<file path="config.mk">
export PLATFORM = ihp-sg13g2
export DESIGN_NAME = emc_capture_slave_flat
export DESIGN_NICKNAME = d
export VERILOG_FILES = /design/src/rtl/emc_capture_slave_if.sv /design/src/rtl/emc_capture_slave.sv /design/src/flat_wrapper.sv
export SDC_FILE = /design/constraint.sdc
export NUM_CORES = 1
export LEC_CHECK = 0
export BUFFER_PORTS_ARGS = -buffer_cell sg13g2_buf_2
export CORE_ASPECT_RATIO = 1.25
export CORE_UTILIZATION = 35
export DETAILED_ROUTE_END_ITERATION = 12
export MAX_ROUTING_LAYER = Metal4
export PLACE_DENSITY = 0.52
export SLEW_MARGIN = 20
export SYNTH_ARGS = -nofsm -noshare
export SYNTH_HDL_FRONTEND = slang
export SYNTH_SLANG_ARGS = --single-unit
</file>
<file path="constraint.sdc">
create_clock -name SYSCLK -period 1.97 [get_ports SYSCLK]
set_input_delay 0.394 -clock SYSCLK [delete_from_list [all_inputs] [get_ports SYSCLK]]
set_output_delay 0.394 -clock SYSCLK [all_outputs]
set_load 0.1 [all_outputs]
</file>
<file path="src/rtl/emc_capture_slave_if.sv">
// EMC chip-select bus between the MSS (master) and the fabric capture responder (slave).
// Signal names follow the EMC pad names used elsewhere in the capture design.
interface emc_capture_slave_if #(
    parameter int unsigned AW = 26
);
    logic          EMC_CS_N;
    logic          EMC_RW_N;
    logic          EMC_OEN_N;
    logic [AW-1:0] EMC_AB;
    logic [1:0]    EMC_BYTEN;
    logic [15:0]   EMC_DB_IN;
    logic [15:0]   EMC_DB_OUT;
    logic          EMC_DB_OE;

    modport master (
        output EMC_CS_N, EMC_RW_N, EMC_OEN_N, EMC_AB, EMC_BYTEN, EMC_DB_IN,
        input  EMC_DB_OUT, EMC_DB_OE
    );

    modport slave (
        input  EMC_CS_N, EMC_RW_N, EMC_OEN_N, EMC_AB, EMC_BYTEN, EMC_DB_IN,
        output EMC_DB_OUT, EMC_DB_OE
    );
endinterface

</file>
<file path="src/rtl/emc_capture_slave.sv">
// EMC slave that buffers capture pixels in a FIFO and exposes CTRL/STATUS/DATA/LEVEL registers.
// Optional 16-bit saturating DROPS counter at word index 4 when EMC_CAPTURE_DROP_COUNT_EN is defined.
module emc_capture_slave #(
    parameter int unsigned AW              = 26,
    parameter int unsigned FIFO_DEPTH_LOG2 = 6,
    parameter int unsigned IRQ_THRESH      = 32
) (
    input  logic                SYSCLK,
    input  logic                SYSRESET,
    emc_capture_slave_if.slave  emc,
    input  logic                PIX_VALID,
    input  logic [15:0]         PIX_DATA,
    output logic                CAP_EN,
    output logic                IRQ
);

    localparam int unsigned DW    = 16;
    localparam int unsigned PW    = FIFO_DEPTH_LOG2;
    localparam int unsigned LW    = FIFO_DEPTH_LOG2 + 1;
    localparam int unsigned DEPTH = 1 << FIFO_DEPTH_LOG2;

    localparam logic [2:0] IDX_CTRL   = 3'd0;
    localparam logic [2:0] IDX_STATUS = 3'd1;
    localparam logic [2:0] IDX_DATA   = 3'd2;
    localparam logic [2:0] IDX_LEVEL  = 3'd3;
    localparam logic [2:0] IDX_DROPS  = 3'd4;

    typedef enum logic [2:0] {
        IDLE,
        ACCESS,
        RDRIVE,
        WCOMMIT,
        WAIT_REL
    } state_t;

    state_t         state_q, state_d;
    logic           cs_m, cs_s;

    logic [2:0]     acc_idx;
    logic           acc_rd;
    logic [1:0]     acc_byten;
    logic [DW-1:0]  acc_wdata;
    logic [DW-1:0]  db_out_q;

    logic           enable_q;
    logic           irq_en_q;
    logic           ovf_q;
    logic           irq_q;

    logic [DW-1:0]  mem [DEPTH];
    logic [PW-1:0]  wr_ptr_q, rd_ptr_q;
    logic [LW-1:0]  level_q;

    logic           latch_c, load_rd_c, pop_c, commit_c;
    logic           fifo_empty, fifo_full;
    logic           push_req, do_push, drop_c;
    logic           wr_ctrl_lo, fifo_clear_c, ovf_w1c_c;
    logic [DW-1:0]  head_c, rd_data_c, drops_val;

    // Two-flop synchronizer on the asynchronous chip select; idles high.
    always_ff @(posedge SYSCLK or posedge SYSRESET) begin
        if (SYSRESET) begin
            cs_m <= 1'b1;
            cs_s <= 1'b1;
        end else begin
            cs_m <= emc.EMC_CS_N;
            cs_s <= cs_m;
        end
    end

    always_ff @(posedge SYSCLK or posedge SYSRESET) begin
        if (SYSRESET) state_q <= IDLE;
        else          state_q <= state_d;
    end

    // Next-state and per-state strobes; each access pops or commits exactly once.
    always_comb begin
        state_d   = state_q;
        latch_c   = 1'b0;
        load_rd_c = 1'b0;
        pop_c     = 1'b0;
        commit_c  = 1'b0;
        case (state_q)
            IDLE: begin
                if (!cs_s) begin
                    latch_c = 1'b1;
                    state_d = ACCESS;
                end
            end
            ACCESS: begin
                load_rd_c = acc_rd;
                state_d   = acc_rd ? RDRIVE : WCOMMIT;
            end
            RDRIVE: begin
                if (cs_s) begin
                    pop_c   = (acc_idx == IDX_DATA) && !fifo_empty;
                    state_d = IDLE;
                end
            end
            WCOMMIT: begin
                commit_c = 1'b1;
                state_d  = WAIT_REL;
            end
            WAIT_REL: begin
                if (cs_s) state_d = IDLE;
            end
            default: state_d = IDLE;
        endcase
    end

    always_ff @(posedge SYSCLK or posedge SYSRESET) begin
        if (SYSRESET) begin
            acc_idx   <= 3'd0;
            acc_rd    <= 1'b0;
            acc_byten <= 2'b11;
            acc_wdata <= '0;
        end else if (latch_c) begin
            acc_idx   <= emc.EMC_AB[3:1];
            acc_rd    <= emc.EMC_RW_N;
            acc_byten <= emc.EMC_BYTEN;
            acc_wdata <= emc.EMC_DB_IN;
        end
    end

    // Write decode: only the low lane carries defined CTRL/STATUS bits.
    assign wr_ctrl_lo   = commit_c && (acc_idx == IDX_CTRL) && !acc_byten[0];
    assign fifo_clear_c = wr_ctrl_lo && acc_wdata[1];
    assign ovf_w1c_c    = commit_c && (acc_idx == IDX_STATUS) && !acc_byten[0] && acc_wdata[2];

    always_ff @(posedge SYSCLK or posedge SYSRESET) begin
        if (SYSRESET) begin
            enable_q <= 1'b0;
            irq_en_q <= 1'b0;
        end else if (wr_ctrl_lo) begin
            enable_q <= acc_wdata[0];
            irq_en_q <= acc_wdata[2];
        end
    end

    assign fifo_empty = (level_q == '0);
    assign fifo_full  = (level_q == LW'(DEPTH));
    assign push_req   = PIX_VALID && enable_q;
    // A pop in the same cycle frees a slot, so a push into a full FIFO still lands.
    assign do_push    = push_req && (!fifo_full || pop_c) && !fifo_clear_c;
    assign drop_c     = push_req && fifo_full && !pop_c && !fifo_clear_c;

    always_ff @(posedge SYSCLK or posedge SYSRESET) begin
        if (SYSRESET) begin
            wr_ptr_q <= '0;
            rd_ptr_q <= '0;
            level_q  <= '0;
        end else if (fifo_clear_c) begin
            wr_ptr_q <= '0;
            rd_ptr_q <= '0;
            level_q  <= '0;
        end else begin
            if (do_push) wr_ptr_q <= wr_ptr_q + PW'(1);
            if (pop_c)   rd_ptr_q <= rd_ptr_q + PW'(1);
            case ({do_push, pop_c})
                2'b10:   level_q <= level_q + LW'(1);
                2'b01:   level_q <= level_q - LW'(1);
                default: level_q <= level_q;
            endcase
        end
    end

    always_ff @(posedge SYSCLK) begin
        if (do_push) mem[wr_ptr_q] <= PIX_DATA;
    end

    assign head_c = fifo_empty ? '0 : mem[rd_ptr_q];

    // Sticky overflow; a new drop outranks a simultaneous write-1-to-clear.
    always_ff @(posedge SYSCLK or posedge SYSRESET) begin
        if (SYSRESET)       ovf_q <= 1'b0;
        else if (drop_c)    ovf_q <= 1'b1;
        else if (ovf_w1c_c) ovf_q <= 1'b0;
    end

`ifdef EMC_CAPTURE_DROP_COUNT_EN
    logic [DW-1:0] drops_q;

    always_ff @(posedge SYSCLK or posedge SYSRESET) begin
        if (SYSRESET)
            drops_q <= '0;
        else if (commit_c && (acc_idx == IDX_DROPS))
            drops_q <= '0;
        else if (drop_c && (drops_q != 16'hFFFF))
            drops_q <= drops_q + DW'(1);
    end

    assign drops_val = drops_q;
`else
    assign drops_val = '0;
`endif

    always_comb begin
        rd_data_c = '0;
        case (acc_idx)
            IDX_CTRL:   rd_data_c = {13'd0, irq_en_q, 1'b0, enable_q};
            IDX_STATUS: rd_data_c = {8'(level_q), 5'd0, ovf_q, fifo_full, fifo_empty};
            IDX_DATA:   rd_data_c = head_c;
            IDX_LEVEL:  rd_data_c = DW'(level_q);
            IDX_DROPS:  rd_data_c = drops_val;
            default:    rd_data_c = '0;
        endcase
    end

    always_ff @(posedge SYSCLK or posedge SYSRESET) begin
        if (SYSRESET)       db_out_q <= '0;
        else if (load_rd_c) db_out_q <= rd_data_c;
    end

    always_ff @(posedge SYSCLK or posedge SYSRESET) begin
        if (SYSRESET) irq_q <= 1'b0;
        else          irq_q <= irq_en_q && ((level_q >= LW'(IRQ_THRESH)) || ovf_q);
    end

    // Pad enable follows raw OEN_N so the MSS sees the bus released as soon as it lets go.
    assign emc.EMC_DB_OE  = (state_q == RDRIVE) && !emc.EMC_OEN_N;
    assign emc.EMC_DB_OUT = db_out_q;
    assign CAP_EN         = enable_q;
    assign IRQ            = irq_q;

    logic unused_bits;
    assign unused_bits = ^{emc.EMC_AB[AW-1:4], emc.EMC_AB[0], acc_byten[1], acc_wdata[DW-1:3]};

endmodule

</file>
<file path="src/flat_wrapper.sv">
// flat-port wrapper written by rule: the top's interface ports become plain ports
module emc_capture_slave_flat 
#(
    parameter int unsigned AW              = 26,
    parameter int unsigned FIFO_DEPTH_LOG2 = 6,
    parameter int unsigned IRQ_THRESH      = 32
)
  (SYSCLK, SYSRESET, PIX_VALID, PIX_DATA, CAP_EN, IRQ, emc_EMC_CS_N, emc_EMC_RW_N, emc_EMC_OEN_N, emc_EMC_AB, emc_EMC_BYTEN, emc_EMC_DB_IN, emc_EMC_DB_OUT, emc_EMC_DB_OE);
  emc_capture_slave_if #(.AW(AW)) emc_i ();
  input  logic SYSCLK;
  input  logic SYSRESET;
  input  logic PIX_VALID;
  input  logic [15:0] PIX_DATA;
  output logic CAP_EN;
  output logic IRQ;
  input wire logic [$bits(emc_i.EMC_CS_N)-1:0] emc_EMC_CS_N;
  input wire logic [$bits(emc_i.EMC_RW_N)-1:0] emc_EMC_RW_N;
  input wire logic [$bits(emc_i.EMC_OEN_N)-1:0] emc_EMC_OEN_N;
  input wire logic [$bits(emc_i.EMC_AB)-1:0] emc_EMC_AB;
  input wire logic [$bits(emc_i.EMC_BYTEN)-1:0] emc_EMC_BYTEN;
  input wire logic [$bits(emc_i.EMC_DB_IN)-1:0] emc_EMC_DB_IN;
  output wire logic [$bits(emc_i.EMC_DB_OUT)-1:0] emc_EMC_DB_OUT;
  output wire logic [$bits(emc_i.EMC_DB_OE)-1:0] emc_EMC_DB_OE;
  assign emc_i.EMC_CS_N = emc_EMC_CS_N;
  assign emc_i.EMC_RW_N = emc_EMC_RW_N;
  assign emc_i.EMC_OEN_N = emc_EMC_OEN_N;
  assign emc_i.EMC_AB = emc_EMC_AB;
  assign emc_i.EMC_BYTEN = emc_EMC_BYTEN;
  assign emc_i.EMC_DB_IN = emc_EMC_DB_IN;
  assign emc_EMC_DB_OUT = emc_i.EMC_DB_OUT;
  assign emc_EMC_DB_OE = emc_i.EMC_DB_OE;
  emc_capture_slave #(.AW(AW), .FIFO_DEPTH_LOG2(FIFO_DEPTH_LOG2), .IRQ_THRESH(IRQ_THRESH)) u_core (.SYSCLK(SYSCLK), .SYSRESET(SYSRESET), .emc(emc_i), .PIX_VALID(PIX_VALID), .PIX_DATA(PIX_DATA), .CAP_EN(CAP_EN), .IRQ(IRQ));
endmodule
</file>
==> flow_metrics.env <==
export IMPL_status="complete, but fails checks"
export IMPL_violations="max-fanout violations"
export IMPL_crit_path_end_kind="register"
export IMPL_place_area_um2=103000
export IMPL_max_freq_mhz=520
export IMPL_cpPeakStageDelay_ns=0.34
export IMPL_layout_drive_gt1_share_pct=12.3
export IMPL_worstSkewPairLatency_ns=0.44
export IMPL_cts_sinks=1076
export IMPL_die_y_um=611
export IMPL_min_period_ns=1.92
export IMPL_relSlewSlack_pct=79.7
export IMPL_cts_root_buffer="buf_16"
export IMPL_syn_cell_area_um2=92800
export IMPL_cp_start_kind="register"
export IMPL_nWellTaps=0
export IMPL_port_buffers=47
export IMPL_drc=0
export IMPL_wl_per_cell_um=41.4
export IMPL_slowest_stage="nand2_1"
export IMPL_drv_slew=0
export IMPL_ant_nets=0
export IMPL_tightest_slew_ns=0.510
export IMPL_clk_pin_slew_ns=0.03
export IMPL_crit_fanout=6
export IMPL_final_cells=4868
export IMPL_synthTopCellsByArea="dfrbpq_1 (57%), mux2_1 (21%), mux4_1 (11%)"
export IMPL_cts_max_level=5
export IMPL_rsz0062_at_grt="true"
export IMPL_post_place_ws_ns=-0.0223
export IMPL_synth_top_cell_area_share_pct=56.8
export IMPL_required_ns=2.28
export IMPL_cp_cell_sequence="or2_1 > nor3_2 > a21oi_2 > buf_8 > buf_1 > nor4_2 > nand2_1 > buf_2 > mux2_1"
export IMPL_n_fill_cell=14900
export IMPL_setup_slack_ns=0.0466
export IMPL_grt_pass1_vias=32600
export IMPL_final_cell_mix="mux2_1 (1078), dfrbpq_1 (1076), tiehi (1024)"
export IMPL_cp_data_arrival_time_ns=2.23
export IMPL_io_pins=85
export IMPL_core_area_um2=262000
export IMPL_grt_max_degree=17
export IMPL_yosysUniqueCellTypes=37
export IMPL_fanout_violations=1
export IMPL_powerDensity_nw_per_um2=551
export IMPL_ys_seq_elements=1076
export IMPL_cts_buffers_inserted=184
export IMPL_placementRows=151
export IMPL_fin_area_um2=112000
export IMPL_dp_hpwl_um=152000
export IMPL_clock_skew_ns=0.0170
export IMPL_antenna_found_initial=6
export IMPL_place_gp_congestion=0.570
export IMPL_setup_viol=0
export IMPL_maxCapViolCount=0
export IMPL_netlist_instances=3355
export IMPL_hp_class="in2reg"
export IMPL_placedCellCount=4657
export IMPL_start_util_pct=35.4
export IMPL_synth_area_per_cell_um2=27.7
export IMPL_nNetsFinal=4928
export IMPL_drtIter0Drc=1276
export IMPL_viasPerCell=6.10
export IMPL_leakage_nw=10200
export IMPL_final_hold_violation_count=0
export IMPL_grt_ovfl_total=0
export IMPL_die_x_um=496
export IMPL_syn_to_final_growth_pct=20.8
export IMPL_num_vias=29700
export IMPL_grt_use_total_pct=11.7
export IMPL_die_area_um2=303000
export IMPL_layout_commonest_cell="mux2_1"
export IMPL_critPathKind="reg2reg"
export IMPL_firstDrtPassIters=5
export IMPL_timing_final_crit_share_pct=97.6
export IMPL_ys_flop_type="dfrbpq_1"
export IMPL_ys_warn_count=1
export IMPL_max_vdd_ir_drop_v=0.0140
export IMPL_diodes=0
export IMPL_grt_pass1_wl_um=284000
export IMPL_synth_largest_area_cell="dfrbpq_1"
export IMPL_cts_tree="done"
export IMPL_totalWireLength_um=202000
export IMPL_clockBufferDepth=4
export IMPL_synth_seq_area_share_pct=56.8
timing repair:
action,4_1_cts,5_1_grt
hold buffers,2,0
pin swaps,0,7
setup buffers,0,17
hold endpoints to repair,2,0
setup endpoints to repair,12,366
resized for setup,2,25
Yosys cell counts, types with 4 or more instances:
library cell,instances
mux2_1,1078
dfrbpq_1,1076
mux4_1,276
buf_1,165
nor2_1,83
buf_4,81
buf_2,76
nand2_1,75
buf_8,73
o21ai_1,45
a22oi_1,43
nand3_1,38
a21oi_1,30
nand2b_1,27
nor3_1,24
nand4_1,21
nor2b_1,19
inv_1,18
and2_1,15
a221oi_1,11
xnor2_1,11
or2_1,9
nor4_1,8
buf_16,7
and4_1,6
nor4_2,6
or4_1,5
and3_1,4
nand2_2,4
nor3_2,4
or3_1,4
final timing paths:
kind / start / endpoint / slack (ns) / depth (start not counted)
worst max-delay path: u_core.state_q[2] / u_core.mem[48][0] / 0.05 / 9
worst min-delay path: emc_EMC_DB_IN[0] / u_core.acc_wdata[0] / 0.17 / 2
worst max register to register: u_core.state_q[2] / u_core.mem[48][0] / 0.05 / 9
worst min register to register: u_core.cs_m / u_core.cs_s / 0.20 / 0
max in group asynchronous: SYSRESET / u_core.wr_ptr_q[4] / 1.18 / 4
min in group asynchronous: SYSRESET / u_core.emc.EMC_DB_OUT[4] / 0.33 / 2
sequential cells by signal (all words and copies together), names as in the netlist, 3 cells and up:
name and flops:
u_core.level_q 7, u_core.acc_wdata 3, u_core.acc_idx 3, u_core.emc.EMC_DB_OUT 16, u_core.rd_ptr_q 6, u_core.mem 1024
u_core.state_q 3, u_core.wr_ptr_q 6
kinds of logic after synthesis:
logic type	after synthesis	synth area share, %
buf+inv	420	5.60
compound gates	133	1.46
simple gates	357	3.48
xor+xnor	14	0.219
mux	1354	32.4
other cells	1	0.00782
flops	1076	56.8
metrics by stage:
step	util, %	hold slack, ns	power [mW]	setup TNS, ns
after floorplan	-	0.184	38.6	0
after global placement	39.3	0.195	40.8	-0.0577
after detailed placement	39.3	0.189	40.8	-0.0758
after CTS	42.6	0.0285	61.9	0
after global routing	42.7	0.0378	63.3	-0.204
final	42.7	0.170	61.7	0
final cells by class:
cell class	instances	area, um^2	share of cell area, %
Clock buffer	191	8660	7.73
Timing Repair Buffer	700	8250	7.36
Inverter	18	99.8	0.0890
Sequential cell	1076	52700	47.0
Clock inverter	1	10.9	0.00971
Multi-Input combinational cell	1858	34900	31.2
Tie cell	1024	7430	6.63
report_power, final:
part	total [mW]	internal [mW]	switching, mW
Clock	21.2	14.1	7.05
Sequential	30.9	30.6	0.381
Combinational	9.63	5.85	3.78
Total	61.7	50.5	11.2
worst max-delay path: cells and delay by family, from the launching register on:
family / cells / cell delay [ns]
multiplexers: 1 / 0.15
AO/OA/AOI/OAI: 1 / 0.11
AND/OR/NAND/NOR: 4 / 0.86
flip-flops: 1 / 0.23
buffers and inverters: 3 / 0.44
metal layers:
metal / share of wire (%) / track usage [%] / wire length, um
Metal5: 0 / - / 0
Metal4: 1.6 / 0.175 / 3310
Metal3: 45 / 14.1 / 91200
Metal2: 53 / 20.2 / 107000
Power figures use the tool's default switching activity.
